[config.mk]
export PLATFORM = asap7
export DESIGN_NAME = if_id_pipe_flat
export DESIGN_NICKNAME = d
export VERILOG_FILES = /design/src/rtl/if_id_pipe_pkg.sv /design/src/rtl/if_id_pipe_if.sv /design/src/rtl/if_id_pipe_sat_cnt.sv /design/src/rtl/if_id_pipe.sv /design/src/flat_wrapper.sv
export SDC_FILE = /design/constraint.sdc
export NUM_CORES = 1
export LEC_CHECK = 0
export ABC_AREA = 0
export CORE_ASPECT_RATIO = 0.5
export CORE_MARGIN = 0.5
export CORE_UTILIZATION = 25
export CORNER = BC
export DETAILED_ROUTE_END_ITERATION = 8
export DONT_BUFFER_PORTS = 1
export GPL_ROUTABILITY_DRIVEN = 0
export PLACE_DENSITY_LB_ADDON = 0.25
export SYNTH_ARGS = -nofsm -noshare
export SYNTH_HDL_FRONTEND = slang
export SYNTH_SLANG_ARGS = --single-unit
[constraint.sdc]
# times in ps, capacitances in fF
create_clock -name clk -period 1190 [get_ports clk]
set_input_delay 357 -clock clk [delete_from_list [all_inputs] [get_ports clk]]
set_output_delay 357 -clock clk [all_outputs]
set_load 1 [all_outputs]
[src/rtl/if_id_pipe_pkg.sv]
// Shared widths, the NOP encoding and the stage state type for the IF/ID pipeline register.
package if_id_pkg;

    localparam int          PC_W_DEF     = 32;
    localparam int          INST_W_DEF   = 32;
    localparam logic [31:0] NOP_INST_DEF = 32'h0000_0000;
    localparam int          CNT_W        = 32;

    typedef enum logic [1:0] {
        EMPTY = 2'd0,
        ONE   = 2'd1,
        TWO   = 2'd2
    } state_e;

endpackage

[src/rtl/if_id_pipe_if.sv]
// Fetch-to-decode handshake bundle; the stage is the slave, fetch/decode/hazard logic the master.
interface if_id_pipe_if #(
    parameter int PC_W   = 32,
    parameter int INST_W = 32
);
    logic              in_valid;
    logic              in_ready;
    logic [PC_W-1:0]   pc_plus_in;
    logic [INST_W-1:0] inst_in;
    logic              out_valid;
    logic              out_ready;
    logic [PC_W-1:0]   pc_plus_out;
    logic [INST_W-1:0] inst_out;
    logic              stall;
    logic              flush;

    modport slave (
        input  in_valid, pc_plus_in, inst_in, out_ready, stall, flush,
        output in_ready, out_valid, pc_plus_out, inst_out
    );

    modport master (
        output in_valid, pc_plus_in, inst_in, out_ready, stall, flush,
        input  in_ready, out_valid, pc_plus_out, inst_out
    );
endinterface

[src/rtl/if_id_pipe_sat_cnt.sv]
// Saturating up-counter (sat_cnt): holds at all-ones instead of wrapping; clear wins over inc.
module sat_cnt #(
    parameter int           W         = 32,
    parameter logic [W-1:0] RESET_VAL = '0
) (
    input  logic         clk,
    input  logic         rst,
    input  logic         clear,
    input  logic         inc,
    output logic [W-1:0] cnt
);

    always_ff @(posedge clk or posedge rst) begin
        if (rst) begin
            cnt <= RESET_VAL;
        end else if (clear) begin
            cnt <= '0;
        end else if (inc && (cnt != '1)) begin
            cnt <= cnt + W'(1);
        end
    end

endmodule

[src/rtl/if_id_pipe.sv]
// IF/ID pipeline register with a one-entry skid buffer, stall hold and flush squash.
// Optional perf counters are built when IF_ID_PIPE_PERF_CNT_EN is defined.
//
//  state | meaning
//  EMPTY | nothing held, inst_out = NOP, in_ready = 1
//  ONE   | main entry valid, skid empty, in_ready = 1
//  TWO   | main and skid valid, in_ready = 0
module if_id_pipe
    import if_id_pkg::*;
#(
    parameter int                PC_W     = PC_W_DEF,
    parameter int                INST_W   = INST_W_DEF,
    parameter logic [INST_W-1:0] NOP_INST = NOP_INST_DEF
) (
    input  logic             clk,
    input  logic             rst,
    if_id_pipe_if.slave      bus
`ifdef IF_ID_PIPE_PERF_CNT_EN
    ,
    output logic [CNT_W-1:0] stall_cnt,
    output logic [CNT_W-1:0] flush_cnt,
    output logic [CNT_W-1:0] bubble_cnt
`endif
);

    state_e            state;
    logic [PC_W-1:0]   main_pc;
    logic [INST_W-1:0] main_inst;
    logic [PC_W-1:0]   skid_pc;
    logic [INST_W-1:0] skid_inst;
    logic              in_ready_q;
    logic              main_valid;
    logic              acc_fire;
    logic              rel_fire;

    assign main_valid      = (state != EMPTY);
    assign bus.out_valid   = main_valid & ~bus.stall;
    assign bus.in_ready    = in_ready_q;
    assign bus.pc_plus_out = main_pc;
    assign bus.inst_out    = main_inst;

    assign acc_fire = bus.in_valid & in_ready_q & ~bus.flush;
    assign rel_fire = bus.out_valid & bus.out_ready;

    // main_inst is forced to NOP whenever the stage drains or is squashed,
    // so inst_out needs no output mux; pc_plus_out deliberately keeps its value.
    always_ff @(posedge clk or posedge rst) begin
        if (rst) begin
            state      <= EMPTY;
            main_pc    <= '0;
            main_inst  <= NOP_INST;
            skid_pc    <= '0;
            skid_inst  <= NOP_INST;
            in_ready_q <= 1'b1;
        end else if (bus.flush) begin
            state      <= EMPTY;
            main_inst  <= NOP_INST;
            in_ready_q <= 1'b1;
        end else begin
            case (state)
                EMPTY: begin
                    if (acc_fire) begin
                        main_pc   <= bus.pc_plus_in;
                        main_inst <= bus.inst_in;
                        state     <= ONE;
                    end
                end
                ONE: begin
                    if (acc_fire && rel_fire) begin
                        main_pc   <= bus.pc_plus_in;
                        main_inst <= bus.inst_in;
                    end else if (acc_fire) begin
                        skid_pc    <= bus.pc_plus_in;
                        skid_inst  <= bus.inst_in;
                        in_ready_q <= 1'b0;
                        state      <= TWO;
                    end else if (rel_fire) begin
                        main_inst <= NOP_INST;
                        state     <= EMPTY;
                    end
                end
                TWO: begin
                    if (rel_fire) begin
                        main_pc    <= skid_pc;
                        main_inst  <= skid_inst;
                        in_ready_q <= 1'b1;
                        state      <= ONE;
                    end
                end
                default: begin
                    main_inst  <= NOP_INST;
                    in_ready_q <= 1'b1;
                    state      <= EMPTY;
                end
            endcase
        end
    end

`ifdef IF_ID_PIPE_PERF_CNT_EN
    sat_cnt #(.W(CNT_W)) u_stall_cnt (
        .clk   (clk),
        .rst   (rst),
        .clear (1'b0),
        .inc   (bus.stall),
        .cnt   (stall_cnt)
    );

    sat_cnt #(.W(CNT_W)) u_flush_cnt (
        .clk   (clk),
        .rst   (rst),
        .clear (1'b0),
        .inc   (bus.flush),
        .cnt   (flush_cnt)
    );

    sat_cnt #(.W(CNT_W)) u_bubble_cnt (
        .clk   (clk),
        .rst   (rst),
        .clear (1'b0),
        .inc   (~bus.out_valid & bus.out_ready),
        .cnt   (bubble_cnt)
    );
`endif

endmodule

[src/flat_wrapper.sv]
// flat-port wrapper written by rule: the top's interface ports become plain ports
module if_id_pipe_flat import if_id_pkg::*;
#(
    parameter int                PC_W     = PC_W_DEF,
    parameter int                INST_W   = INST_W_DEF,
    parameter logic [INST_W-1:0] NOP_INST = NOP_INST_DEF
)
  (clk, rst, bus_in_valid, bus_pc_plus_in, bus_inst_in, bus_out_ready, bus_stall, bus_flush, bus_in_ready, bus_out_valid, bus_pc_plus_out, bus_inst_out);
  if_id_pipe_if #(.PC_W(PC_W), .INST_W(INST_W)) bus_i ();
  input  logic clk;
  input  logic rst;
  input wire logic [$bits(bus_i.in_valid)-1:0] bus_in_valid;
  input wire logic [$bits(bus_i.pc_plus_in)-1:0] bus_pc_plus_in;
  input wire logic [$bits(bus_i.inst_in)-1:0] bus_inst_in;
  input wire logic [$bits(bus_i.out_ready)-1:0] bus_out_ready;
  input wire logic [$bits(bus_i.stall)-1:0] bus_stall;
  input wire logic [$bits(bus_i.flush)-1:0] bus_flush;
  output wire logic [$bits(bus_i.in_ready)-1:0] bus_in_ready;
  output wire logic [$bits(bus_i.out_valid)-1:0] bus_out_valid;
  output wire logic [$bits(bus_i.pc_plus_out)-1:0] bus_pc_plus_out;
  output wire logic [$bits(bus_i.inst_out)-1:0] bus_inst_out;
  assign bus_i.in_valid = bus_in_valid;
  assign bus_i.pc_plus_in = bus_pc_plus_in;
  assign bus_i.inst_in = bus_inst_in;
  assign bus_i.out_ready = bus_out_ready;
  assign bus_i.stall = bus_stall;
  assign bus_i.flush = bus_flush;
  assign bus_in_ready = bus_i.in_ready;
  assign bus_out_valid = bus_i.out_valid;
  assign bus_pc_plus_out = bus_i.pc_plus_out;
  assign bus_inst_out = bus_i.inst_out;
  if_id_pipe #(.PC_W(PC_W), .INST_W(INST_W), .NOP_INST(NOP_INST)) u_core (.clk(clk), .rst(rst), .bus(bus_i));
endmodule
## Word-level counts from Yosys, hierarchy flattened

Index checks and enable logic that the tools add are counted.

- Register bits: 131
- Input bits: 70
- Output and inout bits: 66
- Logic and storage cells: 58

- Equal/unequal tests: 13
- Multiplexer cells: 23
- Bitwise logic cells: 7
- Reductions and logical operators: 9

Operator list:

| kind | count |
|---|---|
| 2-to-1 mux 32 bit | 9 |
| one-hot mux 32 bit (3 select lines) | 2 |
| AND reduction 4 bit | 4 |
| 2-to-1 mux 2 bit | 6 |
| != test 3 x 2 -> 1 bit, second input constant | 3 |
| != test 4 x 2 -> 1 bit, second input constant | 2 |
| != test 2 x 1 -> 1 bit, second input constant | 3 |
| one-hot mux 2 bit (3 select lines) | 1 |
| AND reduction 5 bit | 1 |
| bitwise AND 1 bit | 4 |
| 2-to-1 mux 1 bit | 4 |
| != test 4 bit, second input constant | 1 |
| != test 3 bit, second input constant | 1 |
| NOT 1 bit | 3 |
| one-hot mux 1 bit (3 select lines) | 1 |
| nonzero test 3 bit | 1 |
| equality test 2 x 1 -> 1 bit, second input constant | 1 |
| equality test 2 bit, second input constant | 1 |
| zero test 2 bit | 1 |
| != test 2 bit, second input constant | 1 |
| nonzero test 2 bit | 1 |
| logical AND 1 bit | 1 |

## Depth between registers and ports, before layout

Gate-level depths: netlist of the first run.

- Depth in word-level cells: 8
- Mapped depth: 7
- Gate-level depth less buffers: 4

## Least setup slack after synthesis of the first run

OpenSTA, ideal clock, no wires.

- Path type: input to output
- From: input bus_stall
- To: output bus_out_valid
- Data arrival time: 386.2 ps
- Data required time: 833.0 ps
- Setup slack: 446.8 ps
- Cell stages on the path: 2
- Buffers on the path: 0
- Cells stage by stage: INVx1 > AND2x2

- Longest elaborated chain between the ends: 2

RTL lines:

| what | RTL line | RTL |
|---|---|---|
| start, declared | flat_wrapper.sv:16 | `input wire logic [$bits(bus_i.stall)-1:0] bus_stall;` |
| NOT 1 bit | if_id_pipe.sv:37 | `assign bus.out_valid = main_valid & ~bus.stall;` |
| bitwise AND 1 bit | if_id_pipe.sv:37 |  |
| end, declared | flat_wrapper.sv:19 | `output wire logic [$bits(bus_i.out_valid)-1:0] bus_out_valid;` |

Every way passes these cells.

## Worst setup path after layout of the first run

Same ends and word-level chain as after synthesis.

==> results.py, run 1 <==
metrics = {
    "placed_design": {
        "portBuffers": 0,
        "dp_hpwl_um": 1507,
        "pre_cts_slack_ps": 444.7,
        "placed_area_um2": 111.9,
        "placed_cells": 953,
    },
    "worst_setup_path": {
        "path_buf_inv": 1,
        "cp_data_arrival_time_ps": 388,
        "path_delay_family": "simple AND/OR/NAND/NOR gates",
        "cp_max_fo": 5,
        "critPathSlowestCell": "AND2x2",
        "worstSetupEndpointType": "output pin",
        "cp_cell_sequence": "INVx1 -> AND2x2",
        "path_class": "in2out",
        "cp-start-kind": "primary input",
        "required_ps": 833,
        "cpPeakStageDelay_ps": 20,
    },
    "cts": {
        "cts-resized-gates": 0,
        "numCtsBuffers": 17,
        "clk_latency_ps": 58,
        "cts_tree": "built",
        "cts_hold_buf": 0,
        "cts_root_buffer": "BUFx8",
        "cts.sink_count": 131,
        "path_clk_slew_ps": 9,
        "cts.htree.levels": 4,
        "cts_setup_buffers": 0,
        "cts_buffer_depth": 2,
    },
    "final_layout": {
        "utilization": 0.2789,
        "final_cell_mix": "INVx1, DFFASRHQNx1, TIEHIx1",
        "drive_gt1_frac": 0.2680,
        "stdcell_count": 983,
        "final_common_cell": "INVx1",
        "stdcell_area_um2": 119.0,
        "n_antenna_cell": 0,
        "nets": 906,
        "area_growth_pct": 10.80,
    },
    "floorplan": {
        "core_um2": 426.7,
        "num_rows": 54,
        "start_util": 0.2517,
        "boundaryPins": 136,
        "die_area_um2": 474.7,
        "die_h_um": 15.66,
        "die_x_um": 30.32,
    },
    "power": {
        "powerDensity_nw_per_um2": 5655,
        "seqPwrFrac": 0.370,
        "peakVddDrop_v": 0.001577,
        "p_clk_frac": 0.359,
        "p_total_mw": 0.6731,
        "share_comb_of_total_power": 0.271,
        "switchingPower_mw": 0.1871,
        "swShare": 0.2779,
        "internal_power_mw": 0.4860,
        "power_leakage_nw": 52.77,
    },
    "sta": {
        "layout_min_cycle_time_ps": 745.4,
        "fin_crit_sh": 0.6264,
        "final-hold-violation-count": 0,
        "rsz0062_at_grt": "no",
        "slew_headroom": 0.2962,
        "tightest_slew_ps": 225.2,
        "hold_ws_ps": 48.34,
        "fin_setup_tns_ps": 0,
        "slew_violations": 0,
        "max_freq_mhz": 1342,
        "setup_violations": 0,
        "fin_skew_ps": 3.661,
        "fin_ws_ps": 444.6,
    },
    "yosys": {
        "synth_area_leaders": "DFFASRHQNx1, OA21x2, AO211x2, INVx1, AO21x1",
        "dominantRegCellSynth": "DFFASRHQNx1",
        "syn_area_um2": 107.4,
        "yosysTopAreaCellShare": 0.4623,
        "async_reset_ff_frac": 1.000,
        "yosysWarnings": 1,
        "synth_cell_types": 30,
        "syn_inst": 748,
        "yosysTopAreaCell": "DFFASRHQNx1",
        "synth_seq_area_share": 0.4623,
        "ys_ff_latch": 131,
        "syn_area_per_cell_um2": 0.1436,
    },
    "global_routing": {
        "grt_pass1_wl_um": 3991,
        "grt_max_degree": 101,
        "grt_pass1_vias": 6815,
        "grtUsageTotal": 0.06847,
        "overflow": 0,
    },
    "drt": {
        "first_pass_iters": 5,
        "wl_per_cell_um": 2.737,
        "via_per_inst": 7.602,
        "final_antenna_net_count": 0,
        "drc": 0,
        "drtIter0Drc": 232,
        "via_count": 7473,
        "wl_um": 2690,
    },
    "outcome": {
        "outcome": "finished clean",
    },
    "hold_path": {
        "hold_class": "reg2reg",
    },
    "flow_run": {
        "max_cap_violations": 0,
    },
}
[power by group through the flow]
stage	clock network [mW]	logic, mW	registers [mW]
2_1_floorplan	0	0.172	0.250
3_5_place_dp	0	0.182	0.252
6_report	0.242	0.183	0.249
3_3_place_gp	0	0.180	0.252
5_1_grt	0.251	0.192	0.251
4_1_cts	0.245	0.183	0.249
[state kept, by name (all words and copies together), names as in the netlist]
| signal | count |
|---|---|
| u_core.state | 2 |
| u_core.bus.in_ready | 1 |
| u_core.bus.inst_out | 32 |
| u_core.skid_pc | 32 |
| u_core.skid_inst | 32 |
| u_core.bus.pc_plus_out | 32 |
[per-layer routing]
metal	wire, µm	vias to the layer above	GRT usage
M5	208	0	0.03055
M7	0	-	0
M2	971	4285	0.1417
M3	1303	423	0.1384
M6	0	0	0
M1	-	2602	-
M4	207	163	0.02501
[synth_stat cells (2+ instances only)]
cell type,instances
OR3x1,64
NAND2x1,2
AO21x1,66
AO22x1,18
AO32x1,34
INVx1,134
BUFx6f,12
INVx2,2
OA21x2,95
AO211x2,32
AOI21x1,3
BUFx3,19
AO22x2,14
NOR2x1,2
AND2x2,36
DFFASRHQNx1,131
BUFx2,37
OAI21x1,3
AND3x1,33
[layout make-up]
cell class	instances	area, µm²
clock buffer	28	6.998
fill	1911	307.7
clock inverter	2	0.1458
timing repair buffer	8	1.108
inverter	136	6.022
tap	136	3.966
tie	131	5.730
multi-input combinational	411	45.40
sequential	131	49.66
[worst paths after layout]
check                              startpoint                         end  slack, ps  cells past startpoint
max in group asynchronous                 rst         u_core.bus.in_ready        708                      2
setup reg to reg              u_core.state[1]        u_core.skid_inst[14]        751                      5
hold / removal             u_core.skid_pc[31]          u_core.skid_pc[31]         48                      2
hold reg to reg            u_core.skid_pc[31]          u_core.skid_pc[31]         48                      2
setup / recovery                    bus_stall               bus_out_valid        445                      2
min in group asynchronous                 rst  u_core.bus.pc_plus_out[19]        305                      1
[cell families after synthesis]
family | count (synthesis) | share of synthesized area
compound gates | 268 | 0.3025
other cells | 1 | 0.0004072
flops | 131 | 0.4623
buf+inv | 205 | 0.1150
simple gates | 143 | 0.1198
(Power assumes the default switching activity.)
==> inputs of run 2 (changes only) <==
--- a/config.mk
+++ b/config.mk
@@ -5,7 +5,7 @@
 export SDC_FILE = /design/constraint.sdc
 export NUM_CORES = 1
 export LEC_CHECK = 0
-export ABC_AREA = 0
+export ABC_AREA = 1
 export CORE_ASPECT_RATIO = 0.5
 export CORE_MARGIN = 0.5
 export CORE_UTILIZATION = 25
==> constraint.sdc (replaced) <==
# times in ps, capacitances in fF
create_clock -name clk -period 600 [get_ports clk]
set_input_delay 180 -clock clk [delete_from_list [all_inputs] [get_ports clk]]
set_output_delay 180 -clock clk [all_outputs]
set_load 1 [all_outputs]
==> run 2 against run 1 <==
Setup slack got worse by 220 ps. Via count decreased by 16%. Worst hold slack got worse by 4.8 ps. First-iteration DRC count decreased by 53%. Clock power grew 95%. Global-route usage down 0.99 points. Critical path depth decreased by 1. Area after synthesis is 4.6% lower. Routed wire length is 22% lower.
==> results.py, run 2 <==
metrics = {
    "placed_design": {
        "dp_hpwl_um": 1352,
        "portBuffers": 0,
        "placed_cells": 919,
    },
    "floorplan": {
        "num_rows": 52,
        "die_area_um2": 453.7,
        "die_h_um": 15.31,
        "start_util": 0.2554,
        "core_um2": 401.1,
        "boundaryPins": 136,
        "die_x_um": 29.63,
    },
    "sta": {
        "slew_headroom": 0.1753,
        "rsz0062_at_grt": "no",
        "fin_skew_ps": 4.261,
        "hold_ws_ps": 43.56,
        "tightest_slew_ps": 263.9,
        "slew_violations": 0,
        "final-hold-violation-count": 0,
        "fin_crit_sh": 0.6286,
        "setup_violations": 0,
        "max_freq_mhz": 2652,
        "fin_setup_tns_ps": 0,
        "layout_min_cycle_time_ps": 377.1,
    },
    "power": {
        "swShare": 0.3386,
        "switchingPower_mw": 0.5242,
        "powerDensity_nw_per_um2": 13390,
        "seqPwrFrac": 0.393,
        "p_clk_frac": 0.305,
        "internal_power_mw": 1.024,
        "p_total_mw": 1.548,
        "peakVddDrop_v": 0.003466,
        "share_comb_of_total_power": 0.301,
        "power_leakage_nw": 49.84,
    },
    "yosys": {
        "synth_area_leaders": "DFFASRHQNx1, NOR2x1, AO21x1, OAI21x1, NAND3x1",
        "yosysWarnings": 1,
        "syn_area_per_cell_um2": 0.1457,
        "synth_seq_area_share": 0.4848,
        "syn_inst": 703,
        "synth_cell_types": 22,
        "yosysTopAreaCellShare": 0.4848,
        "async_reset_ff_frac": 1.000,
        "syn_area_um2": 102.4,
        "dominantRegCellSynth": "DFFASRHQNx1",
        "yosysTopAreaCell": "DFFASRHQNx1",
        "ys_ff_latch": 131,
        "yosys-top-cells-count": "DFFASRHQNx1, NOR2x1, AO21x1",
    },
    "global_routing": {
        "grt_pass1_vias": 5866,
        "overflow": 0,
        "grt_max_degree": 131,
        "grt_pass1_wl_um": 3245,
        "grtUsageTotal": 0.05855,
    },
    "final_layout": {
        "n_antenna_cell": 0,
        "area_growth_pct": 12.91,
        "final_cell_mix": "NOR2x1, DFFASRHQNx1, TIEHIx1",
        "drive_gt1_frac": 0.05868,
        "utilization": 0.2884,
        "stdcell_count": 949,
        "nets": 877,
    },
    "worst_setup_path": {
        "cpPeakStageDelay_ps": 17,
        "cp_max_fo": 3,
        "worstSetupEndpointType": "output pin",
        "rr_worst_depth": 7,
        "cp_data_arrival_time_ps": 197,
        "path_buf_inv": 0,
        "path_class": "in2out",
        "r2r_start": "u_core.state[0]",
        "critPathSlowestCell": "AOI21x1",
        "cp_cell_sequence": "AOI21x1",
        "cp_num_cells": 1,
        "reg2reg_setup_slack_ps": 286,
        "required_ps": 420,
        "cp-start-kind": "primary input",
        "regToRegEndpoint": "u_core.bus.inst_out[8]",
        "path_delay_family": "compound AO/OA/AOI/OAI gates",
    },
    "drt": {
        "wl_per_cell_um": 2.216,
        "drtIter0Drc": 109,
        "first_pass_iters": 4,
        "final_antenna_net_count": 0,
        "via_per_inst": 6.584,
        "via_count": 6248,
        "drc": 0,
        "wl_um": 2103,
    },
    "hold_path": {
        "min_path_cells": 1,
        "hold_end": "u_core.bus.in_ready",
        "hold_class": "reg2reg",
        "hold_path.startpoint": "u_core.bus.in_ready",
    },
    "cts": {
        "numCtsBuffers": 17,
        "cts_tree": "built",
        "cts_root_buffer": "BUFx8",
        "path_clk_slew_ps": 9,
        "cts_setup_buffers": 0,
        "cts_buffer_depth": 2,
        "cts-resized-gates": 0,
        "cts_hold_buf": 0,
        "cts.sink_count": 131,
        "clk_latency_ps": 59,
        "cts.htree.levels": 4,
    },
    "outcome": {
        "outcome": "finished clean",
    },
    "flow_run": {
        "max_cap_violations": 0,
    },
}
run 2: worst register-to-register path: stages (launching register included):
cell         delay (ps)
DFFASRHQNx1          66
AOI21x1              26
NAND2x2              25
INVx2                11
NOR2x2               61
INVx2                19
NAND3x2              69
OAI21x1              28
run 2: final cells by class:
class | instances | area [µm²]
clock inverter | 2 | 0.1604
inverter | 75 | 3.353
clock buffer | 28 | 6.896
multi-input combinational | 445 | 45.05
tap | 131 | 3.820
sequential | 131 | 49.66
fill | 1812 | 285.4
tie | 131 | 5.730
timing repair buffer | 6 | 0.9914
run 2: stage by stage:
stage                     setup WS [ps]  area [µm²]
after floorplan                   79.11       108.1
final                             222.9       115.7
after global routing              221.7       115.7
after CTS                         222.2       115.7
after detailed placement          186.0       108.6
after global placement            186.7       108.3
run 2: power groups by stage:
| stage | sequential (mW) | clock (mW) | combinational (mW) |
|---|---|---|---|
| after floorplan | 0.605 | 0 | 0.438 |
| after global placement | 0.614 | 0 | 0.466 |
| after detailed placement | 0.615 | 0 | 0.470 |
| after CTS | 0.610 | 0.480 | 0.471 |
| after global routing | 0.618 | 0.492 | 0.495 |
| final | 0.609 | 0.473 | 0.466 |
run 2: layer usage:
| layer | global-route usage | wire length [µm] | vias up |
|---|---|---|---|
| M1 | - | - | 2341 |
| M5 | 0.03331 | 209 | 0 |
| M3 | 0.1133 | 996 | 288 |
| M2 | 0.1188 | 766 | 3459 |
| M4 | 0.02359 | 131 | 160 |
| M7 | 0 | 0 | - |
| M6 | 0 | 0 | 0 |
run 2: cell families after synthesis:
group / after synthesis / share of synthesized area
AND/OR/NAND/NOR: 209 / 0.2075
AO/OA/AOI/OAI: 236 / 0.2317
buffers and inverters: 126 / 0.07558
other: 1 / 0.0004270
flip-flops: 131 / 0.4848
run 2: how the worst max path moves through the flow:
stage,from,endpoint,slack [ps]
finish,bus_stall,bus_out_valid,223
global route,bus_stall,bus_out_valid,222
CTS,bus_stall,bus_out_valid,222
detailed placement,bus_stall,u_core.bus.inst_out[6],186
global placement,bus_stall,u_core.bus.inst_out[6],187
floorplan,rst,u_core.bus.in_ready,79
==> inputs of run 3 (changes only) <==
==> constraint.sdc (replaced) <==
# times in ps, capacitances in fF
create_clock -name clk -period 370 [get_ports clk]
set_input_delay 111 -clock clk [delete_from_list [all_inputs] [get_ports clk]]
set_output_delay 111 -clock clk [all_outputs]
set_load 1 [all_outputs]
==> run 3 against run 2 <==
Combinational power is 63% higher. Non-clock buffer count is 11 higher. Die area stayed put. Design area is 1.1% higher. Clock power is 64% higher. Sequential power is 62% higher. Setup slack worse by 120 ps. Critical endpoint unchanged. Highest routed layer unchanged. Clock skew is 0.31 ps lower. Flip-flop and latch count stayed put. Utilization is 0.31 points higher.
==> results.py, run 3 (synthesized netlist as in run 2, its figures left out) <==
metrics = {
    "power": {
        "power_leakage_nw": 51.10,
        "powerDensity_nw_per_um2": 21580,
        "peakVddDrop_v": 0.006625,
    },
    "sta": {
        "slew_headroom": 0.4244,
        "fin_skew_ps": 3.951,
        "hold_ws_ps": 45.80,
        "tightest_slew_ps": 184.2,
        "setup_violations": 0,
        "slew_violations": 0,
        "fin_setup_tns_ps": 0,
        "final-hold-violation-count": 0,
        "rsz0062_at_grt": "no",
        "layout_min_cycle_time_ps": 266.2,
        "max_freq_mhz": 3757,
        "fin_crit_sh": 0.7195,
    },
    "worst_setup_path": {
        "rr_worst_depth": 7,
        "cpPeakStageDelay_ps": 66,
        "r2r_start": "u_core.state[1]",
        "worstSetupEndpointType": "output pin",
        "required_ps": 259,
        "path_buf_inv": 0,
        "cp_max_fo": 7,
        "cp_cell_sequence": "AOI21x1",
        "regToRegEndpoint": "u_core.bus.pc_plus_out[6]",
        "reg2reg_setup_slack_ps": 108,
        "path_delay_family": "flip-flops",
        "path_class": "reg2out",
        "critPathSlowestCell": "DFFASRHQNx1",
        "cp-start-kind": "register",
        "cp_data_arrival_time_ps": 155,
    },
    "drt": {
        "wl_um": 2140,
        "via_count": 6330,
        "wl_m4_um": 115,
        "dr_wl_m3_um": 1039,
        "drc": 0,
        "wl_per_cell_um": 2.227,
        "via_per_inst": 6.587,
        "first_pass_iters": 3,
        "final_antenna_net_count": 0,
        "drtIter0Drc": 113,
        "wirelength_m2_um": 790,
    },
    "final_layout": {
        "nets": 888,
        "seqCellArea_um2": 49.66,
        "final_cell_mix": "NOR2x1, DFFASRHQNx1, TIEHIx1",
        "drive_gt1_frac": 0.07229,
        "multiInputGateArea_um2": 45.05,
        "fillers": 1852,
        "stdcell_count": 961,
        "utilization": 0.2915,
        "area_growth_pct": 14.12,
        "n_antenna_cell": 0,
    },
    "cts": {
        "cts_root_buffer": "BUFx8",
        "cts_tree": "built",
        "numCtsBuffers": 17,
        "cts_buffer_depth": 2,
        "cts-resized-gates": 0,
        "cts_setup_buffers": 0,
        "cts_hold_buf": 0,
        "clk_latency_ps": 59,
        "path_clk_slew_ps": 9,
        "cts.htree.levels": 4,
        "cts.sink_count": 131,
    },
    "global_routing": {
        "overflow": 0,
        "grt_pass1_vias": 6064,
        "grt_max_degree": 97,
        "grtUsageTotal": 0.05952,
        "grt_pass1_wl_um": 3324,
    },
    "outcome": {
        "outcome": "finished clean",
    },
    "hold_path": {
        "min_path_cells": 1,
        "hold_end": "u_core.bus.in_ready",
        "hold_path.startpoint": "u_core.bus.in_ready",
        "hold_class": "reg2reg",
    },
    "placed_design": {
        "placed_cells": 930,
        "dp_hpwl_um": 1406,
        "portBuffers": 0,
    },
    "floorplan": {
        "num_rows": 52,
        "core_um2": 401.1,
        "die_area_um2": 453.7,
        "die_x_um": 29.63,
        "boundaryPins": 136,
        "die_h_um": 15.31,
        "start_util": 0.2554,
    },
    "flow_run": {
        "max_cap_violations": 0,
    },
}
## run 3: changes by cell type in the layout (fill, tap and decap cells not counted)
| cell | before | now |
|---|---|---|
| BUFx3 | 1 | 7 |
| BUFx12 | 3 | 2 |
| BUFx8 | 4 | 6 |
| BUFx6f | 4 | 10 |
| BUFx2 | 5 | 1 |
| INVx4 | 1 | 4 |
| BUFx16f | 17 | 16 |
| INVx3 | 2 | 3 |
## run 3: cell type report
cell class	instances	area share
tie	131	0.04901
clock buffer	25	0.05750
clock inverter	6	0.004240
inverter	75	0.02869
timing repair buffer	17	0.01771
tap	131	0.03268
sequential	131	0.4248
multi-input combinational	445	0.3854
## run 3: stage by stage
step / instance area (µm²) / setup WS [ps] / power [mW]
3_3_place_gp: 109.7 / 80.91 / 1.757
2_1_floorplan: 108.1 / 85.98 / 1.689
3_5_place_dp: 109.7 / 80.59 / 1.764
4_1_cts: 116.9 / 101.0 / 2.549
5_1_grt: 116.9 / 95.33 / 2.613
6_report: 116.9 / 103.8 / 2.523
## run 3: worst max-delay path by stage
stage	slack, ps	from	depth (start not counted)	to
final	104	u_core.state[0]	1	bus_out_valid
after global routing	95	u_core.state[1]	7	u_core.bus.pc_plus_out[7]
after CTS	101	u_core.state[0]	1	bus_out_valid
after detailed placement	81	bus_stall	7	u_core.bus.inst_out[17]
after global placement	81	bus_stall	7	u_core.bus.inst_out[17]
after floorplan	86	rst	1	u_core.bus.in_ready
## run 3: layer usage
layer / GRT usage / share of wire
M7: 0 / 0
M6: 0 / 0
M5: 0.03202 / 0.091
M4: 0.01819 / 0.054
M3: 0.1191 / 0.49
M2: 0.1231 / 0.37
## run 3: power breakdown
group | internal, mW | switching, mW
Combinational | 0.319 | 0.441
Clock | 0.520 | 0.257
Sequential | 0.822 | 0.165
